`src/rtl/tcb_pkg.sv`:
```
// Shared constants and fill-FSM encoding for the TCB 121-64-10
// image input stage.
package tcb_pkg;

   localparam int PIX_W = 8;
   localparam int N_PIX = 121;
   localparam int IMG_W = PIX_W * N_PIX;
   localparam int CNT_W = 7;

   localparam logic [CNT_W-1:0] LAST_CNT = CNT_W'(N_PIX - 1);

   typedef enum logic {
      S_FILL = 1'b0,
      S_FULL = 1'b1
   } fill_state_t;

endpackage

```
`src/rtl/img_stream_packer_if.sv`:
```
// Pixel stream in, packed frame out, with their valid/ready
// handshakes and the alignment-error pulse.
interface img_stream_packer_if;

   logic [tcb_pkg::PIX_W-1:0] pix_data;
   logic                      pix_valid;
   logic                      pix_sof;
   logic                      pix_ready;
   logic [tcb_pkg::IMG_W-1:0] img_source;
   logic                      valid_top;
   logic                      ready_top;
   logic                      frame_err;

   modport master (
      output pix_data, pix_valid, pix_sof, ready_top,
      input  pix_ready, img_source, valid_top, frame_err
   );

   modport slave (
      input  pix_data, pix_valid, pix_sof, ready_top,
      output pix_ready, img_source, valid_top, frame_err
   );

endinterface

```
`src/rtl/img_stream_packer_frame_out_slot.sv`:
```
// Output holding register: a frame plus its valid bit, loaded
// from the fill side and released by the downstream transfer.
module frame_out_slot
   import tcb_pkg::*;
(
   input  logic             clk,
   input  logic             rst,
   input  logic             i_load,
   input  logic [IMG_W-1:0] i_data,
   input  logic             i_ready,
   output logic             o_valid,
   output logic [IMG_W-1:0] o_data
);

   logic             r_valid;
   logic [IMG_W-1:0] r_data;

   always_ff @(posedge clk) begin
      if (rst) begin
         r_valid <= 1'b0;
         r_data  <= '0;
      end else if (i_load) begin
         r_valid <= 1'b1;
         r_data  <= i_data;
      end else if (r_valid && i_ready) begin
         r_valid <= 1'b0;
      end
   end

   assign o_valid = r_valid;
   assign o_data  = r_data;

endmodule

```
`src/rtl/img_stream_packer.sv`:
```
// Packs a raster stream of 121 8-bit pixels into one 968-bit
// frame; double-buffered behind a single output slot.
module img_stream_packer
   import tcb_pkg::*;
(
   input  logic              clk,
   input  logic              rst,
   img_stream_packer_if.slave io
);

   fill_state_t      r_state;
   fill_state_t      w_state_nxt;
   logic [IMG_W-1:0] r_fill;
   logic [IMG_W-1:0] w_fill_nxt;
   logic [IMG_W-1:0] w_load_data;
   logic [CNT_W-1:0] r_cnt;
   logic             r_err;
   logic             w_beat;
   logic             w_last;
   logic             w_misalign;
   logic             w_xfer;
   logic             w_slot_free;
   logic             w_load;
   logic             w_valid;
   logic [IMG_W-1:0] w_img;

   assign io.pix_ready = (r_state == S_FILL) & ~rst;

   assign w_beat      = io.pix_valid & io.pix_ready;
   assign w_last      = w_beat & ~io.pix_sof & (r_cnt == LAST_CNT);
   assign w_misalign  = w_beat & io.pix_sof & (r_cnt != '0);
   assign w_xfer      = w_valid & io.ready_top;
   assign w_slot_free = ~w_valid | io.ready_top;
   assign w_fill_nxt  = {r_fill[IMG_W-PIX_W-1:0], io.pix_data};

   // A completed frame bypasses FULL when the slot frees this edge
   always_comb begin
      w_state_nxt = r_state;
      w_load      = 1'b0;
      w_load_data = w_fill_nxt;
      unique case (r_state)
         S_FILL: begin
            if (w_last) begin
               if (w_slot_free) w_load = 1'b1;
               else             w_state_nxt = S_FULL;
            end
         end
         S_FULL: begin
            w_load_data = r_fill;
            if (w_xfer) begin
               w_load      = 1'b1;
               w_state_nxt = S_FILL;
            end
         end
      endcase
   end

   always_ff @(posedge clk) begin
      if (rst) begin
         r_state <= S_FILL;
         r_cnt   <= '0;
         r_fill  <= '0;
         r_err   <= 1'b0;
      end else begin
         r_state <= w_state_nxt;
         r_err   <= w_misalign;
         if (w_beat) begin
            r_fill <= w_fill_nxt;
            if (io.pix_sof)  r_cnt <= CNT_W'(1);
            else if (w_last) r_cnt <= '0;
            else             r_cnt <= r_cnt + 1'b1;
         end
      end
   end

   frame_out_slot u_slot (
      .clk     (clk),
      .rst     (rst),
      .i_load  (w_load),
      .i_data  (w_load_data),
      .i_ready (io.ready_top),
      .o_valid (w_valid),
      .o_data  (w_img)
   );

   assign io.valid_top  = w_valid;
   assign io.img_source = w_img;
   assign io.frame_err  = r_err;

endmodule

```
`src/flat_wrapper.sv`:
```
// flat-port wrapper written by rule: the top's interface ports become plain ports
module img_stream_packer_flat import tcb_pkg::*;
  (clk, rst, io_pix_data, io_pix_valid, io_pix_sof, io_ready_top, io_pix_ready, io_img_source, io_valid_top, io_frame_err);
  img_stream_packer_if io_i ();
  input  logic clk;
  input  logic rst;
  input wire logic [$bits(io_i.pix_data)-1:0] io_pix_data;
  input wire logic [$bits(io_i.pix_valid)-1:0] io_pix_valid;
  input wire logic [$bits(io_i.pix_sof)-1:0] io_pix_sof;
  input wire logic [$bits(io_i.ready_top)-1:0] io_ready_top;
  output wire logic [$bits(io_i.pix_ready)-1:0] io_pix_ready;
  output wire logic [$bits(io_i.img_source)-1:0] io_img_source;
  output wire logic [$bits(io_i.valid_top)-1:0] io_valid_top;
  output wire logic [$bits(io_i.frame_err)-1:0] io_frame_err;
  assign io_i.pix_data = io_pix_data;
  assign io_i.pix_valid = io_pix_valid;
  assign io_i.pix_sof = io_pix_sof;
  assign io_i.ready_top = io_ready_top;
  assign io_pix_ready = io_i.pix_ready;
  assign io_img_source = io_i.img_source;
  assign io_valid_top = io_i.valid_top;
  assign io_frame_err = io_i.frame_err;
  img_stream_packer u_core (.clk(clk), .rst(rst), .io(io_i));
endmodule
```
`config.mk`:
```
export PLATFORM = ihp-sg13g2
export DESIGN_NAME = img_stream_packer_flat
export DESIGN_NICKNAME = d
export VERILOG_FILES = /design/src/rtl/tcb_pkg.sv /design/src/rtl/img_stream_packer_if.sv /design/src/rtl/img_stream_packer_frame_out_slot.sv /design/src/rtl/img_stream_packer.sv /design/src/flat_wrapper.sv
export SDC_FILE = /design/constraint.sdc
export NUM_CORES = 2
export LEC_CHECK = 0
export ABC_AREA = 1
export BUFFER_PORTS_ARGS = -buffer_cell sg13g2_buf_4
export CELL_PAD_IN_SITES_DETAIL_PLACEMENT = 0
export CELL_PAD_IN_SITES_GLOBAL_PLACEMENT = 1
export CORE_MARGIN = 20
export CORE_UTILIZATION = 40
export CTS_BUF_LIST = sg13g2_buf_4 sg13g2_buf_8
export DETAILED_ROUTE_END_ITERATION = 16
export PLACE_DENSITY = 0.74
export SKIP_CTS_REPAIR_TIMING = 1
export SLEW_MARGIN = 20
export SYNTH_ARGS = -nofsm -noshare
export SYNTH_HDL_FRONTEND = slang
export SYNTH_SLANG_ARGS = --single-unit
```
`constraint.sdc`:
```
create_clock -name clk -period 1.8 [get_ports clk]
set_input_delay 0.27 -clock clk [delete_from_list [all_inputs] [get_ports clk]]
set_output_delay 0.27 -clock clk [all_outputs]
set_load 0.005 [all_outputs]
```
==> results.ini <==
[status]
status=complete, but fails checks
failing_checks=fanout limit

[finish]
num-fill-cells=27600
n_antenna_cell=0
areaGrowthSynthToFinish_pct=21.4
layout.core_utilization_pct=48.8
num-nets-final=15800
final_layout_size_suffix_gt1_share_pct=19.8

[clocking]
tritoncts=done
worstSkewPairLatency_ps=530
cts_buffer_depth=4
cts_root_buffer=sg13g2_buf_8
numCtsBuffers=326
path_clk_slew_ps=30
h-tree-depth=6
clock-sinks=1946

[die]
initial_utilization_pct=40.2
die-height_um=723
die_w_um=723
design.core.area_um2=465000
nWellTaps=0
die_area_um2=523000
rows=180
num_io_pins=984

[power_and_ir_drop]
seqPwrFrac_pct=67.5
peakVddDrop_mv=24.8
static-leakage-power_nw=16100
clock_power_share_pct=29.6
cell_internal_pwr_mw=73.0
p_sw_share_pct=15.7
power.share.combinational_pct=2.8
pwr_density_cell_nw_per_um2=382
switchingPower_mw=13.6

[logic_synthesis]
yosysWarnings=1
summed_instance_area_of_the_synthesized_netlist_um2=187000
number_of_synthesized_register_bits=1946
synthCells=11700
count_leader_synth=sg13g2_dfrbpq_1
cell_types_with_the_largest_area_share_after_synthesis=sg13g2_dfrbpq_1 51%, sg13g2_nand3_1 9.4%, sg13g2_nand2b_2 5.0%
ys_top_cells_by_count=1,946 x sg13g2_dfrbpq_1, 1,941 x sg13g2_nand3_1, 979 x sg13g2_nand2_1
synth_top_area_share_pct=51.0
ys.flop_type=sg13g2_dfrbpq_1
synth_area_leader_cell=sg13g2_dfrbpq_1
sequential_fraction_of_the_synthesis_area_pct=51.0
netlist-cell-type-count=23
postSynthAreaPerCell_um2=15.9

[worst_setup_path]
critPathRequiredTime_ps=2210
crit_path_max_incr_delay_ps=360
crit_path_max_fo=8
critPathSlowestCell=sg13g2_dlygate4sd3_1
crit_chain=dlygate4sd3_1, buf_4, inv_1, nand2_1, nor2_1, nand3_1, nand2_2, buf_1, buf_8, buf_8, buf_2, buf_1, nand3_1, nand2_1, nor2b_2
worst_r2r_path_depth=13
critPathLaunchType=input pin
reg2reg_setup_slack_ps=170
end_kind=flop
worst-setup-path-type=input pin to flop
timing.rr.end=u_core.u_slot.o_data[795]
critPathArrivalTime_ps=2080
regToRegStartpoint=u_core.r_cnt[1]

[sta]
timing.fmax_ghz=0.596
setup_violations=0
worstMarginPinSlew_ps=272
finalSetupTns_ps=0
finalHoldViolations=0
final-max-slew-violation-count=0
layout_worst_path_cycle_share_pct=93.2
worst_clock_skew_ps=30.0
slew_headroom_pct=89.2
min_period_ps=1680
drv_fanout=1

[routing]
drtAntennaViolNets=0
dr.first_iter.drc_count=3415
wl_cell_um=27.0
finalWirelength_mm=426
remaining_drc_errors=0
vias=82400
viasPerCell=5.23
detail_route.first_pass.iterations=5

[global_routing]
grt_max_degree=17
initial_antenna_violation_count=3
gr-usage-all-layers_pct=10.2
grt_pass1_vias=86300
grt-ovfl-total=0
first_pass_grt_wire_length_mm=629

[worst_hold_path]
min_path_type=flop to flop
hold_startpoint=u_core.r_fill[965]
timing.hold.worst_path_depth=2
end_of_the_worst_hold_path=u_core.r_fill[965]

[place]
gpl.final_weighted_congestion=0.585
hpwl_mm=349
io_buffers=983

[flow_run]
max_cap_violations=0

[cells in the final DEF, fill, tap and decap left out]
| cell type | n |
|---|---|
| sg13g2_tiehi | 1946 |
| sg13g2_dfrbpq_1 | 1945 |
| sg13g2_nand3_1 | 1941 |
| sg13g2_buf_1 | 1235 |
| sg13g2_buf_4 | 1065 |
| sg13g2_inv_1 | 980 |
| sg13g2_nand2_1 | 979 |
| sg13g2_nor2_1 | 977 |
| sg13g2_a21oi_1 | 974 |
| sg13g2_o21ai_1 | 969 |
| sg13g2_nand2b_2 | 639 |
| sg13g2_nor2b_2 | 630 |
| sg13g2_buf_8 | 463 |
| sg13g2_nor2b_1 | 340 |
| sg13g2_nand2b_1 | 330 |
| sg13g2_buf_2 | 302 |
| sg13g2_buf_16 | 14 |
| sg13g2_dlygate4sd3_1 | 13 |
| sg13g2_nor3_1 | 8 |
| sg13g2_inv_2 | 3 |
| sg13g2_nand2_2 | 2 |
| sg13g2_nor4_1 | 2 |
| sg13g2_inv_4 | 2 |
| sg13g2_nor3_2 | 1 |
| sg13g2_nand4_1 | 1 |
| sg13g2_dfrbpq_2 | 1 |
[layout make-up]
type | instances | area [µm²] | share of cell area [%]
clock buffers | 337 | 7950 | 3.51
clock inverters | 6 | 47.2 | 0.0208
inverters | 979 | 5330 | 2.35
multi-input cells | 7793 | 72900 | 32.2
flip-flops and latches | 1946 | 95300 | 42.1
tie cells | 1946 | 14100 | 6.23
repair buffers | 2755 | 31000 | 13.7
[through the flow]
step | hold slack, ps | worst slack [ps] | power (mW) | std cells | area (µm²)
2_1_floorplan | 273 | 389 | 60.6 | 13700 | 201000
3_3_place_gp | 281 | 0.237 | 61.5 | 15400 | 218000
3_5_place_dp | 287 | -181 | 61.5 | 15400 | 218000
4_1_cts | -244 | -141 | 86.8 | 15700 | 226000
5_1_grt | 137 | -3.64 | 88.9 | 15800 | 227000
6_report | 295 | 123 | 86.6 | 15800 | 227000
[sequential cells by signal (all words and copies together) (netlist names)]
signal and count:
u_core.u_slot.o_data 968, u_core.r_state 1, u_core.r_cnt 7, u_core.u_slot.o_valid 1, u_core.r_fill 968, u_core.io.frame_err 1
[power groups by stage]
stage / logic [mW] / registers, mW / clock network, mW
final: 2.46 / 58.5 / 25.7
after detailed placement: 2.38 / 59.1 / 0
after global placement: 2.38 / 59.1 / 0
after CTS: 2.39 / 58.5 / 25.9
after floorplan: 1.52 / 59.1 / 0
after global routing: 2.78 / 58.4 / 27.6
[cell families (layout without fill, tap and decap cells)]
family                 after synthesis  count (layout)  share of synthesized area (%)
AO/OA/AOI/OAI                     1943            1943                           9.44
buffers and inverters             2003            4077                           9.90
flip-flops                        1946            1946                           51.0
other                                1            1946                        0.00389
AND/OR/NAND/NOR                   5850            5850                           29.6
[worst max-delay path by stage]
| stage | from | endpoint | slack [ps] |
|---|---|---|---|
| floorplan | rst | u_core.u_slot.o_data[296] | 390 |
| CTS | u_core.r_state | u_core.u_slot.o_data[106] | -140 |
| finish | io_pix_sof | u_core.u_slot.o_data[795] | 120 |
| global placement | io_pix_sof | u_core.u_slot.o_data[550] | 0.2 |
| global route | u_core.r_state | u_core.u_slot.o_data[59] | -4 |
| detailed placement | io_pix_sof | u_core.u_slot.o_data[247] | -180 |
[routing by layer]
| metal | GRT usage (%) | wire, µm | share of wire [%] |
|---|---|---|---|
| Metal3 | 18.1 | 206000 | 48 |
| Metal2 | 22.8 | 215000 | 50 |
| Metal5 | 0 | 95 | 0.022 |
| Metal4 | 0.0528 | 4980 | 1.2 |
[worst max-delay path: cells and delay by family]
family,cells,cell delay [ps]
buffers and inverters,8,1130
and+or+nand+nor,7,670
(Power assumes the default switching activity.)
